`config.mk`:
```
export PLATFORM = asap7
export DESIGN_NAME = l2_fill_arbiter_flat
export DESIGN_NICKNAME = d
export VERILOG_FILES = /design/src/rtl/l2_fill_arbiter_pkg.sv /design/src/rtl/l2_fill_arbiter_if.sv /design/src/rtl/l2_fill_arbiter_rr_arbiter2.sv /design/src/rtl/l2_fill_arbiter.sv /design/src/flat_wrapper.sv
export SDC_FILE = /design/constraint.sdc
export NUM_CORES = 1
export LEC_CHECK = 0
export BUFFER_PORTS_ARGS = -buffer_cell BUFx2_ASAP7_75t_R
export CORE_MARGIN = 2
export CORE_UTILIZATION = 39
export CORNER = WC
export CTS_CLUSTER_DIAMETER = 40
export DETAILED_ROUTE_END_ITERATION = 12
export PLACE_DENSITY_LB_ADDON = 0.3
export RECOVER_POWER = 50
export REMOVE_ABC_BUFFERS = 1
export SYNTH_ARGS = -nofsm -noshare
export SYNTH_HDL_FRONTEND = slang
export SYNTH_SLANG_ARGS = --single-unit
```
`constraint.sdc`:
```
# times in ps, capacitances in fF
create_clock -name clk_i -period 320 [get_ports clk_i]
set_input_delay 48 -clock clk_i [delete_from_list [all_inputs] [get_ports clk_i]]
set_output_delay 48 -clock clk_i [all_outputs]
set_load 2 [all_outputs]
```
`src/rtl/l2_fill_arbiter_pkg.sv`:
```
// Shared types for the L2 line-fill arbiter.
// Fill FSM state and requester id encodings.
package l2_fill_arbiter_pkg;

  localparam int DATA_W = 64;

  typedef enum logic [1:0] {
    ST_IDLE  = 2'd0,
    ST_REQ   = 2'd1,
    ST_WAIT  = 2'd2,
    ST_BURST = 2'd3
  } fill_state_e;

  typedef enum logic {
    REQ_IC = 1'b0,
    REQ_DC = 1'b1
  } req_id_e;

  function automatic req_id_e other_side(
    input req_id_e id
  );
    return (id == REQ_IC) ? REQ_DC : REQ_IC;
  endfunction

endpackage

```
`src/rtl/l2_fill_arbiter_if.sv`:
```
// Cache/L2 side bundle of the fill arbiter.
// slave: arbiter view; master: caches + L2 view.
interface l2_fill_arbiter_if #(
  parameter int ADDR_W = 32
);
  import l2_fill_arbiter_pkg::*;

  logic              ic_req_i;
  logic [ADDR_W-1:0] ic_addr_i;
  logic              dc_req_i;
  logic [ADDR_W-1:0] dc_addr_i;
  logic              ic_grant_o;
  logic              dc_grant_o;
  logic              ic_done_o;
  logic              dc_done_o;
  logic              l2_req_o;
  logic [ADDR_W-1:0] l2_addr_o;
  logic              l2_ack_i;
  logic              l2_rvalid_i;
  logic [DATA_W-1:0] l2_rdata_i;
  logic [DATA_W-1:0] fill_data_o;
  logic              err_o;

  modport slave (
    input  ic_req_i,
    input  ic_addr_i,
    input  dc_req_i,
    input  dc_addr_i,
    input  l2_ack_i,
    input  l2_rvalid_i,
    input  l2_rdata_i,
    output ic_grant_o,
    output dc_grant_o,
    output ic_done_o,
    output dc_done_o,
    output l2_req_o,
    output l2_addr_o,
    output fill_data_o,
    output err_o
  );

  modport master (
    output ic_req_i,
    output ic_addr_i,
    output dc_req_i,
    output dc_addr_i,
    output l2_ack_i,
    output l2_rvalid_i,
    output l2_rdata_i,
    input  ic_grant_o,
    input  dc_grant_o,
    input  ic_done_o,
    input  dc_done_o,
    input  l2_req_o,
    input  l2_addr_o,
    input  fill_data_o,
    input  err_o
  );

endinterface

```
`src/rtl/l2_fill_arbiter_rr_arbiter2.sv`:
```
// Two-way round-robin arbiter, combinational.
// req_i[0]=IC, req_i[1]=DC; ptr_i picks the tie winner.
module rr_arbiter2
  import l2_fill_arbiter_pkg::*;
(
  input  logic [1:0] req_i,
  input  req_id_e    ptr_i,
  output logic [1:0] gnt_o
);

  always_comb begin
    gnt_o = 2'b00;
    if (&req_i) begin
      gnt_o = (ptr_i == REQ_DC) ? 2'b10 : 2'b01;
    end else begin
      gnt_o = req_i;
    end
  end

endmodule

```
`src/rtl/l2_fill_arbiter.sv`:
```
// L2 line-fill arbiter: picks IC or DC miss, runs one
// L2 burst and steers its beats to the owning cache.
module l2_fill_arbiter
  import l2_fill_arbiter_pkg::*;
#(
  parameter int BEATS  = 8,
  parameter int ADDR_W = 32
) (
  input logic         clk_i,
  input logic         reset_ni,
  l2_fill_arbiter_if.slave bus
);

  localparam int CNT_W =
    (BEATS > 1) ? $clog2(BEATS) : 1;
  localparam logic [CNT_W-1:0] LAST =
    CNT_W'(BEATS - 1);

  fill_state_e       state_q, state_d;
  req_id_e           owner_q, owner_d;
  req_id_e           ptr_q, ptr_d;
  logic [ADDR_W-1:0] addr_q, addr_d;
  logic [CNT_W-1:0]  cnt_q, cnt_d;
  logic              done_q, done_d;
  logic              err_q, err_d;

  logic [1:0] req_vec;
  logic [1:0] gnt_vec;
  logic       beat_ok;

  assign req_vec = {bus.dc_req_i, bus.ic_req_i};

  rr_arbiter2 u_arb (
    .req_i (req_vec),
    .ptr_i (ptr_q),
    .gnt_o (gnt_vec)
  );

  assign beat_ok = bus.l2_rvalid_i &&
    ((state_q == ST_WAIT) ||
     (state_q == ST_BURST));

  always_comb begin
    state_d = state_q;
    owner_d = owner_q;
    ptr_d   = ptr_q;
    addr_d  = addr_q;
    cnt_d   = cnt_q;
    done_d  = 1'b0;
    err_d   = 1'b0;
    unique case (state_q)
      ST_IDLE: begin
        // The finishing side still holds its request
        // in the done cycle; skip arbitration there.
        if (!done_q && (|req_vec)) begin
          owner_d = gnt_vec[1] ? REQ_DC : REQ_IC;
          addr_d  = gnt_vec[0] ? bus.ic_addr_i
                               : bus.dc_addr_i;
          state_d = ST_REQ;
        end
      end
      ST_REQ: begin
        if (bus.l2_ack_i) begin
          state_d = ST_WAIT;
        end
      end
      ST_WAIT, ST_BURST: begin
        if (bus.l2_rvalid_i) begin
          if (cnt_q == LAST) begin
            state_d = ST_IDLE;
            cnt_d   = '0;
            done_d  = 1'b1;
            ptr_d   = other_side(owner_q);
          end else begin
            state_d = ST_BURST;
            cnt_d   = cnt_q + 1'b1;
          end
        end else if (state_q == ST_BURST) begin
          // Broken burst: drop it, keep the pointer so
          // the same side can win again.
          state_d = ST_IDLE;
          cnt_d   = '0;
          err_d   = 1'b1;
        end
      end
      default: begin
        state_d = ST_IDLE;
      end
    endcase
  end

  always_ff @(posedge clk_i or negedge reset_ni) begin
    if (!reset_ni) begin
      state_q <= ST_IDLE;
      owner_q <= REQ_IC;
      ptr_q   <= REQ_IC;
      addr_q  <= '0;
      cnt_q   <= '0;
      done_q  <= 1'b0;
      err_q   <= 1'b0;
    end else begin
      state_q <= state_d;
      owner_q <= owner_d;
      ptr_q   <= ptr_d;
      addr_q  <= addr_d;
      cnt_q   <= cnt_d;
      done_q  <= done_d;
      err_q   <= err_d;
    end
  end

  assign bus.l2_req_o    = (state_q == ST_REQ);
  assign bus.l2_addr_o   = addr_q;
  assign bus.fill_data_o = bus.l2_rdata_i;
  assign bus.ic_grant_o  = beat_ok &&
                           (owner_q == REQ_IC);
  assign bus.dc_grant_o  = beat_ok &&
                           (owner_q == REQ_DC);
  assign bus.ic_done_o   = done_q &&
                           (owner_q == REQ_IC);
  assign bus.dc_done_o   = done_q &&
                           (owner_q == REQ_DC);
  assign bus.err_o       = err_q;

endmodule

```
`src/flat_wrapper.sv`:
```
// flat-port wrapper written by rule: the top's interface ports become plain ports
module l2_fill_arbiter_flat import l2_fill_arbiter_pkg::*;
#(
  parameter int BEATS  = 8,
  parameter int ADDR_W = 32
)
  (clk_i, reset_ni, bus_ic_req_i, bus_ic_addr_i, bus_dc_req_i, bus_dc_addr_i, bus_l2_ack_i, bus_l2_rvalid_i, bus_l2_rdata_i, bus_ic_grant_o, bus_dc_grant_o, bus_ic_done_o, bus_dc_done_o, bus_l2_req_o, bus_l2_addr_o, bus_fill_data_o, bus_err_o);
  l2_fill_arbiter_if #(.ADDR_W(ADDR_W)) bus_i ();
  input logic clk_i;
  input logic reset_ni;
  input wire logic [$bits(bus_i.ic_req_i)-1:0] bus_ic_req_i;
  input wire logic [$bits(bus_i.ic_addr_i)-1:0] bus_ic_addr_i;
  input wire logic [$bits(bus_i.dc_req_i)-1:0] bus_dc_req_i;
  input wire logic [$bits(bus_i.dc_addr_i)-1:0] bus_dc_addr_i;
  input wire logic [$bits(bus_i.l2_ack_i)-1:0] bus_l2_ack_i;
  input wire logic [$bits(bus_i.l2_rvalid_i)-1:0] bus_l2_rvalid_i;
  input wire logic [$bits(bus_i.l2_rdata_i)-1:0] bus_l2_rdata_i;
  output wire logic [$bits(bus_i.ic_grant_o)-1:0] bus_ic_grant_o;
  output wire logic [$bits(bus_i.dc_grant_o)-1:0] bus_dc_grant_o;
  output wire logic [$bits(bus_i.ic_done_o)-1:0] bus_ic_done_o;
  output wire logic [$bits(bus_i.dc_done_o)-1:0] bus_dc_done_o;
  output wire logic [$bits(bus_i.l2_req_o)-1:0] bus_l2_req_o;
  output wire logic [$bits(bus_i.l2_addr_o)-1:0] bus_l2_addr_o;
  output wire logic [$bits(bus_i.fill_data_o)-1:0] bus_fill_data_o;
  output wire logic [$bits(bus_i.err_o)-1:0] bus_err_o;
  assign bus_i.ic_req_i = bus_ic_req_i;
  assign bus_i.ic_addr_i = bus_ic_addr_i;
  assign bus_i.dc_req_i = bus_dc_req_i;
  assign bus_i.dc_addr_i = bus_dc_addr_i;
  assign bus_i.l2_ack_i = bus_l2_ack_i;
  assign bus_i.l2_rvalid_i = bus_l2_rvalid_i;
  assign bus_i.l2_rdata_i = bus_l2_rdata_i;
  assign bus_ic_grant_o = bus_i.ic_grant_o;
  assign bus_dc_grant_o = bus_i.dc_grant_o;
  assign bus_ic_done_o = bus_i.ic_done_o;
  assign bus_dc_done_o = bus_i.dc_done_o;
  assign bus_l2_req_o = bus_i.l2_req_o;
  assign bus_l2_addr_o = bus_i.l2_addr_o;
  assign bus_fill_data_o = bus_i.fill_data_o;
  assign bus_err_o = bus_i.err_o;
  l2_fill_arbiter #(.BEATS(BEATS), .ADDR_W(ADDR_W)) u_core (.clk_i(clk_i), .reset_ni(reset_ni), .bus(bus_i));
endmodule
```
==> impl_metrics.yaml, run 1 <==
status:
  status: "complete, but fails checks"
  failed_checks: "setup timing"
route:
  dr.pass1.iters: 3
  antenna_left: 0
  route.vias.total: 3481
  wl_per_cell_um: 2.93
  drc: 0
  drt_iter0_markers: 92
  vias_per_cell: 6.62
  routed_wl_um: 1540
timing:
  setup_viol: 41
  rsz0062_at_grt: "yes"
  max_freq_mhz: 2840
  fin_ws_ps: -32.1
  post-route-min-period_ps: 352
  hold_viol: 0
  slew_headroom_pct: 48.4
  worstMarginPinSlew_ps: 165
  tns_ps: -906
  slew_violations: 0
  skew_ps: 7.83
  period_share_pct: 110
clock_network:
  htree_levels: 2
  clock_latency_ps: 84
  clkTransAtPathRegs_ps: 62
  cts_sinks: 41
  root_buffer: "BUFx2"
  cts_buffer_depth: 2
  cts_made_buffers: 5
  cts_tree: "built"
yosys:
  ys_warn_count: 1
  syn_avg_cell_area_um2: 0.137
  syn_area_um2: 40.7
  synth_cell_types: 22
  syn_inst: 298
  synth-seq-cells: 41
  async_flop_share_pct: 100
  synth_ff_type: "DFFASRHQNx1"
  ys_seq_area_share_pct: 38.2
flow_run:
  maxCapViolCount: 0
pwr:
  power.density_nw_per_um2: 13900
  p_seq_share_pct: 33.9
  power.leakage_uw: 0.511
  p_comb_share_pct: 55.9
  clkPwrFrac_pct: 10.2
  power.share.switching_pct: 40.4
  power.internal_uw: 444
  p_switching_uw: 301
  ir_drop_uv: 4760
setup_path:
  worstSetupPathType: "register to register"
  start_kind: "register"
  cp.required_ps: 375
  critical_path.max_fanout: 10
  cp.arrival_ps: 407
  cp-end-kind: "register"
worst_hold_path:
  min_path_type: "input port to register"
final_layout:
  area_growth_syn_to_layout_pct: 31.9
  final_cell_mix: "173 x BUFx2, 41 x DFFASRHQNx1, 41 x TIEHIx1, 39 x INVx1"
  antennaDiodeCount: 0
  fin_area_um2: 53.7
  final_common_cell: "BUFx2"
  nNetsFinal: 585
  drive_above_1_share_pct: 53.1
  fill_cells: 558
die:
  die_h_um: 14.2
  core_um2: 101
  dieArea_um2: 202
  die_w_um: 14.2
  start_util_pct: 40.1
  row_count: 37
  pin_count: 236
place:
  dp_hpwl_um: 1200
  post_dp_cell_area_um2: 48.1
  place_congestion: 0.556
  io_buffers: 107
global_routing:
  grt_pass1_wl_um: 2140
  grt_overflow: 0
  grt_pass1_vias: 3218
  grt_usage_pct: 8.93
  grt_max_degree: 34
-- critical path: stages, from the launching register on --
cell	delay, ps
DFFASRHQNx1	106
BUFx2	47
NAND3x2	40
BUFx3	42
BUFx6f	32
BUFx2	36
AOI21x1	18
-- sequential cells by signal, summed over array words and instances, names as in the netlist --
register / flops
u_core.bus.l2_addr_o: 32
u_core.cnt_q: 3
u_core.state_q: 2
u_core.bus.err_o: 1
u_core.done_q: 1
u_core.owner_q: 1
u_core.ptr_q: 1
-- cell families after synthesis --
| family | share of synthesized area (%) |
|---|---|
| buffers and inverters | 21.6 |
| AOI/OAI and AO/OA | 35.8 |
| and+or+nand+nor | 4.26 |
| DFF | 38.2 |
| other | 0.107 |
-- timing repair --
item | CTS | global route
setup buffers | 14 | 4
gates cloned | 2 | 1
endpoints found under the setup margin | 36 | 42
hold buffers | 36 | 0
pin swaps | 2 | 1
endpoints found under the hold margin | 53 | 0
resized for setup | 20 | 2
-- cells in the mapped netlist (2+ instances only) --
master | number | area [µm²]
OR3x1 | 3 | 0.262
DFFASRHQNx1 | 41 | 15.5
AO21x1 | 8 | 0.700
BUFx2 | 76 | 5.54
OA211x2 | 32 | 3.73
AOI21x1 | 32 | 3.73
AOI211x1 | 32 | 5.60
INVx1 | 41 | 1.79
BUFx3 | 7 | 0.612
NAND2x1 | 2 | 0.175
NOR2x1 | 4 | 0.350
AO22x1 | 3 | 0.394
AND3x1 | 4 | 0.350
BUFx12f | 3 | 0.787
OA21x2 | 3 | 0.306
-- worst paths after layout --
check	depth (start not counted)	start	slack (ps)	to
max	6	u_core.state_q[1]	-32	u_core.bus.l2_addr_o[12]
min	4	bus_dc_addr_i[20]	15	u_core.bus.l2_addr_o[20]
max reg2reg	6	u_core.state_q[1]	-32	u_core.bus.l2_addr_o[12]
min reg2reg	1	u_core.bus.l2_addr_o[23]	81	u_core.bus.l2_addr_o[23]
max in group asynchronous	3	reset_ni	237	u_core.bus.l2_addr_o[12]
min in group asynchronous	3	reset_ni	19	u_core.bus.l2_addr_o[14]
-- layer usage --
layer | vias to the layer above | GRT usage, % | wire, µm
M6 | 8 | 7.53 | 129
M7 | - | 0 | 0
M5 | 64 | 4.74 | 174
M3 | 274 | 12.3 | 504
M4 | 165 | 8.87 | 303
M1 | 1219 | - | -
M2 | 1751 | 15.0 | 430
-- final cells by class --
type | count | area (µm²) | area share [%]
Clock inverter | 1 | 0.0875 | 0.163
Clock buffer | 7 | 0.773 | 1.44
Inverter | 42 | 1.88 | 3.50
Multi-Input combinational cell | 128 | 16.3 | 30.4
Tie cell | 41 | 1.79 | 3.34
Tap cell | 74 | 2.16 | 4.02
Timing Repair Buffer | 192 | 15.1 | 28.2
Sequential cell | 41 | 15.5 | 29.0
-- through the flow --
stage | total power, µW | utilization, % | std cells | hold slack (ps) | setup slack, ps
6_report | 745 | 52.9 | 526 | 14.6 | -32.1
5_1_grt | 778 | 52.9 | 526 | 9.04 | -43.4
4_1_cts | 740 | 52.6 | 521 | 6.13 | -27.6
3_5_place_dp | 620 | 47.4 | 461 | 76.2 | -0.103
3_3_place_gp | 615 | 47.4 | 461 | 75.5 | 4.94
2_1_floorplan | 486 | - | 252 | 19.8 | -277
-- power groups by stage --
stage / registers [µW] / logic (µW) / clock network [µW]
final: 253 / 417 / 75.7
after global routing: 257 / 441 / 80.0
after CTS: 253 / 411 / 76.4
after detailed placement: 259 / 361 / 0
after global placement: 258 / 358 / 0
after floorplan: 268 / 218 / 0
Note: power is estimated with default switching activity, not from simulation.
==> run 2: changes to the inputs <==
--- a/config.mk
+++ b/config.mk
@@ -12,7 +12,6 @@
 export CTS_CLUSTER_DIAMETER = 40
 export DETAILED_ROUTE_END_ITERATION = 12
 export PLACE_DENSITY_LB_ADDON = 0.3
-export RECOVER_POWER = 50
 export REMOVE_ABC_BUFFERS = 1
 export SYNTH_ARGS = -nofsm -noshare
 export SYNTH_HDL_FRONTEND = slang
==> run 2 against run 1 <==
Net effect: the run still ends with setup timing unresolved; power grew 0.10%; non-clock buffer count is the same; register-to-register slack gained 2 ps; core utilization grew 0.072 points; clock-buffer cell count is the same; largest power group unchanged.
==> impl_metrics.yaml, run 2 (synthesis gave the netlist of run 1 again) <==
status:
  status: "complete, but fails checks"
  failed_checks: "setup timing"
die:
  die_w_um: 14.2
  core_um2: 101
  start_util_pct: 40.1
  row_count: 37
  die_h_um: 14.2
  pin_count: 236
  dieArea_um2: 202
setup_path:
  cpMaxStageDelayCell: "DFFASRHQNx1"
  path_common_cell: "BUFx2"
  crit_path_end: "u_core.bus.l2_addr_o[12]"
  cpPeakStageDelay_ps: 106
  start_kind: "register"
  r2r_slack_ps: -31
  worstSetupPathType: "register to register"
  critical_path.max_fanout: 10
  critical_path.startpoint: "u_core.state_q[1]"
  r2r_end: "u_core.bus.l2_addr_o[12]"
  cp.arrival_ps: 406
  worstPathCellList: "BUFx2, NAND3x2, BUFx3, BUFx6f, BUFx2, AOI21x1"
  cp.required_ps: 375
  cp-end-kind: "register"
  reg2reg_depth: 6
  rr_startpoint: "u_core.state_q[1]"
global_routing:
  grt_max_degree: 34
  grt_pass1_wl_um: 2140
  grt_overflow: 0
  grt_usage_pct: 8.93
  grt_pass1_vias: 3218
place:
  place_congestion: 0.556
  dp_hpwl_um: 1200
  io_buffers: 107
  dp_cells: 461
  post_dp_cell_area_um2: 48.1
final_layout:
  area_growth_syn_to_layout_pct: 32.1
  antennaDiodeCount: 0
  nNetsFinal: 585
  final_cell_mix: "172 x BUFx2, 41 x DFFASRHQNx1, 41 x TIEHIx1, 39 x INVx1"
  instances_no_fill: 526
  largest_reg_flops: 32
  fin_area_um2: 53.8
  final_common_cell: "BUFx2"
  fill_cells: 556
  final_util_pct: 53.0
  drive_above_1_share_pct: 53.1
flow_run:
  maxCapViolCount: 0
clock_network:
  cts_tree: "built"
  cts_buffer_depth: 2
  clock_latency_ps: 84
  cts_sinks: 41
  cts_made_buffers: 5
  root_buffer: "BUFx2"
  clkTransAtPathRegs_ps: 62
  htree_levels: 2
pwr:
  power.leakage_uw: 0.513
  power.density_nw_per_um2: 13900
  ir_drop_uv: 4760
route:
  routed_wl_um: 1550
  wl_per_cell_um: 2.94
  drt-m2-wl_um: 441
  drt_iter0_markers: 60
  antenna_left: 0
  vias_per_cell: 6.63
  drc: 0
  route.vias.total: 3486
  route.m3.wl_um: 505
  wl_m4_um: 296
  dr.pass1.iters: 3
timing:
  slew_violations: 0
  max_freq_mhz: 2850
  setup_viol: 41
  fin_ws_ps: -30.6
  period_share_pct: 110
  post-route-min-period_ps: 351
  slew_headroom_pct: 60.3
  worstMarginPinSlew_ps: 127
  skew_ps: 7.68
  hold_viol: 0
  rsz0062_at_grt: "yes"
worst_hold_path:
  min_path_type: "input port to async pin"
## run 2: repair_timing
action	in CTS	in global routing
hold buffers	36	0
setup buffers	14	4
gates resized for setup	20	2
gates cloned	2	1
hold endpoints to repair	53	0
setup endpoints to repair	36	42
pin swaps	2	1
## run 2: how the worst min path moves through the flow
| stage | startpoint | endpoint | slack (ps) | cells after the start |
|---|---|---|---|---|
| CTS | reset_ni | u_core.cnt_q[2] | 6 | 3 |
| floorplan | reset_ni | u_core.bus.err_o | 20 | 0 |
| global route | reset_ni | u_core.cnt_q[1] | 0.5 | 3 |
| global placement | reset_ni | u_core.bus.l2_addr_o[14] | 75 | 1 |
| finish | reset_ni | u_core.cnt_q[1] | 2 | 3 |
| detailed placement | reset_ni | u_core.bus.l2_addr_o[14] | 76 | 1 |
## run 2: critical path: cells and delay by family, from the launching register on
kind / cells / cell delay (ps)
AND/OR/NAND/NOR: 1 / 40
buffers and inverters: 4 / 157
AO/OA/AOI/OAI: 1 / 18
flip-flops: 1 / 106
## run 2: routing by layer
layer | vias to the layer above | track usage (%) | part of all wire [%]
M7 | - | 0 | 0
M6 | 8 | 7.53 | 8.3
M5 | 64 | 4.74 | 11
M4 | 165 | 8.87 | 19
M3 | 267 | 12.3 | 33
M2 | 1763 | 15.0 | 29
M1 | 1219 | - | -
## run 2: cell type report
class / count / area, µm² / share of cell area [%]
Sequential cell: 41 / 15.5 / 28.9
Clock buffer: 7 / 0.773 / 1.44
Inverter: 42 / 1.88 / 3.50
Tie cell: 41 / 1.79 / 3.34
Clock inverter: 1 / 0.0875 / 0.163
Multi-Input combinational cell: 128 / 16.3 / 30.3
Tap cell: 74 / 2.16 / 4.01
Timing Repair Buffer: 192 / 15.2 / 28.3
## run 2: metrics by stage
stage	TNS (ps)	setup WS (ps)	power [µW]	hold WS, ps
after CTS	-682	-27.6	740	6.13
after global placement	0	4.94	615	75.5
after detailed placement	-0.103	-0.103	620	76.2
final	-902	-30.6	746	2.29
after global routing	-1442	-43.4	778	0.518
after floorplan	-9121	-277	486	19.8
## run 2: report_power, final
group          total, µW  internal (µW)  switching (µW)  leakage, µW
combinational        417            200             217        0.393
sequential           253            210            42.9        0.105
clock               75.8           34.5            41.3       0.0146
==> run 3: changes to the inputs <==
==> constraint.sdc (replaced) <==
# times in ps, capacitances in fF
create_clock -name clk_i -period 320 [get_ports clk_i]
set_input_delay 48 -clock clk_i [delete_from_list [all_inputs] [get_ports clk_i]]
set_output_delay 48 -clock clk_i [all_outputs]
set_load 1 [all_outputs]
==> run 3 against run 2 <==
Net effect: the flow still finishes with violations (setup timing); clock power is 16% lower; sequential power hardly changed; critical path depth is 3 lower; fmax is 3.3% higher; critical endpoint is now bus_ic_grant_o; largest cell class is now buffers.
==> impl_metrics.yaml, run 3 (synthesis gave the netlist of run 1 again) <==
route:
  antenna_left: 0
  route.vias.total: 3512
  drt_iter0_markers: 83
  routed_wl_um: 1560
  wl_per_cell_um: 2.91
  drc: 0
  dr.pass1.iters: 4
  vias_per_cell: 6.56
final_layout:
  instances_no_fill: 535
  final_cell_mix: "164 x BUFx2, 41 x DFFASRHQNx1, 41 x TIEHIx1, 39 x INVx1"
  nNetsFinal: 594
  largest_reg_flops: 32
  multiInputGateArea_um2: 16.3
  final_common_cell: "BUFx2"
  final_util_pct: 54.6
  seqCellArea_um2: 15.5
  fill_cells: 524
  antennaDiodeCount: 0
  drive_above_1_share_pct: 54.0
  area_growth_syn_to_layout_pct: 36.1
clock_network:
  cts_sinks: 41
  cts_tree: "built"
  cts_made_buffers: 5
  clock_latency_ps: 81
  clkTransAtPathRegs_ps: 60
  htree_levels: 2
  cts_buffer_depth: 2
  root_buffer: "BUFx2"
global_routing:
  grt_overflow: 0
  grt_pass1_vias: 3323
  grt_max_degree: 34
  grt_pass1_wl_um: 2140
  grt_usage_pct: 8.93
die:
  core_um2: 101
  pin_count: 236
  start_util_pct: 40.1
  row_count: 37
  die_w_um: 14.2
  die_h_um: 14.2
  dieArea_um2: 202
pwr:
  power.internal_uw: 469
  p_seq_share_pct: 33.4
  p_comb_share_pct: 58.2
  p_total_uw: 755
  power.leakage_uw: 0.549
  power.density_nw_per_um2: 13600
  power.share.switching_pct: 37.8
  p_switching_uw: 285
  ir_drop_uv: 4080
  clkPwrFrac_pct: 8.4
setup_path:
  reg2reg_depth: 6
  critical_path.max_fanout: 3
  path_depth: 3
  start_kind: "register"
  worstPathCellList: "BUFx3, AND3x1, BUFx3"
  cp.required_ps: 272
  cp-end-kind: "output pin"
  path_common_cell: "BUFx3"
  cpPeakStageDelay_ps: 107
  cp.arrival_ps: 291
  cp_num_buf_inv: 2
  worstSetupPathType: "register to output pin"
  cp_top_family: "flip-flops"
  cpMaxStageDelayCell: "DFFASRHQNx1"
  rr_startpoint: "u_core.state_q[1]"
  r2r_slack_ps: -16
  r2r_end: "u_core.bus.l2_addr_o[12]"
timing:
  max_freq_mhz: 2950
  hold_viol: 0
  fin_ws_ps: -19.4
  post-route-min-period_ps: 339
  slew_headroom_pct: 60.1
  period_share_pct: 106
  worstMarginPinSlew_ps: 128
  slew_violations: 0
  rsz0062_at_grt: "yes"
  skew_ps: 8.38
  setup_viol: 25
  tns_ps: -275
status:
  failed_checks: "setup timing"
  status: "complete, but fails checks"
place:
  dp_hpwl_um: 1180
  io_buffers: 107
  dp_cells: 461
  place_congestion: 0.557
flow_run:
  maxCapViolCount: 0
worst_hold_path:
  hold_end: "u_core.cnt_q[2]"
  worstHoldPathCells: 2
  min_path_type: "input port to register"
  hp-start: "bus_l2_rvalid_i"
[run 3: cell types whose count changed in the layout (fill, tap and decap cells not counted)]
cell / delta
BUFx3: +8
BUFx6f: +6
BUFx12f: +3
INVx3: +1
INVx4: -1
BUFx4: +1
BUFx8: +1
BUFx2: -8
BUFx10: -2
[run 3: stage by stage]
stage	area, µm²	worst slack (ps)	hold WS (ps)
5_1_grt	55.4	-32.5	2.60
3_3_place_gp	48.1	5.20	75.4
3_5_place_dp	48.1	0.763	75.9
6_report	55.4	-19.4	6.36
4_1_cts	53.5	-20.1	1.84
2_1_floorplan	35.5	-277	19.8
[run 3: power groups by stage]
stage	Combinational [µW]	Sequential, µW	Clock, µW
floorplan	197	268	0
global placement	337	258	0
detailed placement	340	259	0
CTS	401	252	64.2
global route	466	256	66.8
finish	439	252	63.3
[run 3: layer usage]
metal | vias up | wire length, µm | track usage (%)
M3 | 290 | 512 | 12.6
M7 | - | 0 | 0
M6 | 8 | 130 | 7.53
M4 | 166 | 313 | 9.11
M2 | 1745 | 428 | 14.6
M5 | 66 | 170 | 4.47
M1 | 1237 | - | -
[run 3: area by class of cell]
type	instances	share of cell area, %
timing repair buffer	201	30.7
multi-input combinational	128	29.5
sequential	41	28.1
tap	74	3.90
inverter	42	3.40
tie	41	3.24
clock buffer	7	1.11
clock inverter	1	0.132
[run 3: timing repair]
item,4_1_cts,5_1_grt
hold buffers,35,0
endpoints found under the setup margin,31,41
cloned,3,3
setup buffers,16,10
gates resized for setup,23,31
endpoints found under the hold margin,51,0
pin swaps,18,21
[run 3: how the worst max path moves through the flow]
stage / from / endpoint
floorplan: u_core.ptr_q / u_core.bus.l2_addr_o[0]
global placement: u_core.state_q[1] / u_core.cnt_q[2]
detailed placement: u_core.state_q[1] / u_core.cnt_q[2]
CTS: u_core.owner_q / bus_ic_grant_o
global route: u_core.owner_q / bus_ic_grant_o
finish: u_core.owner_q / bus_ic_grant_o
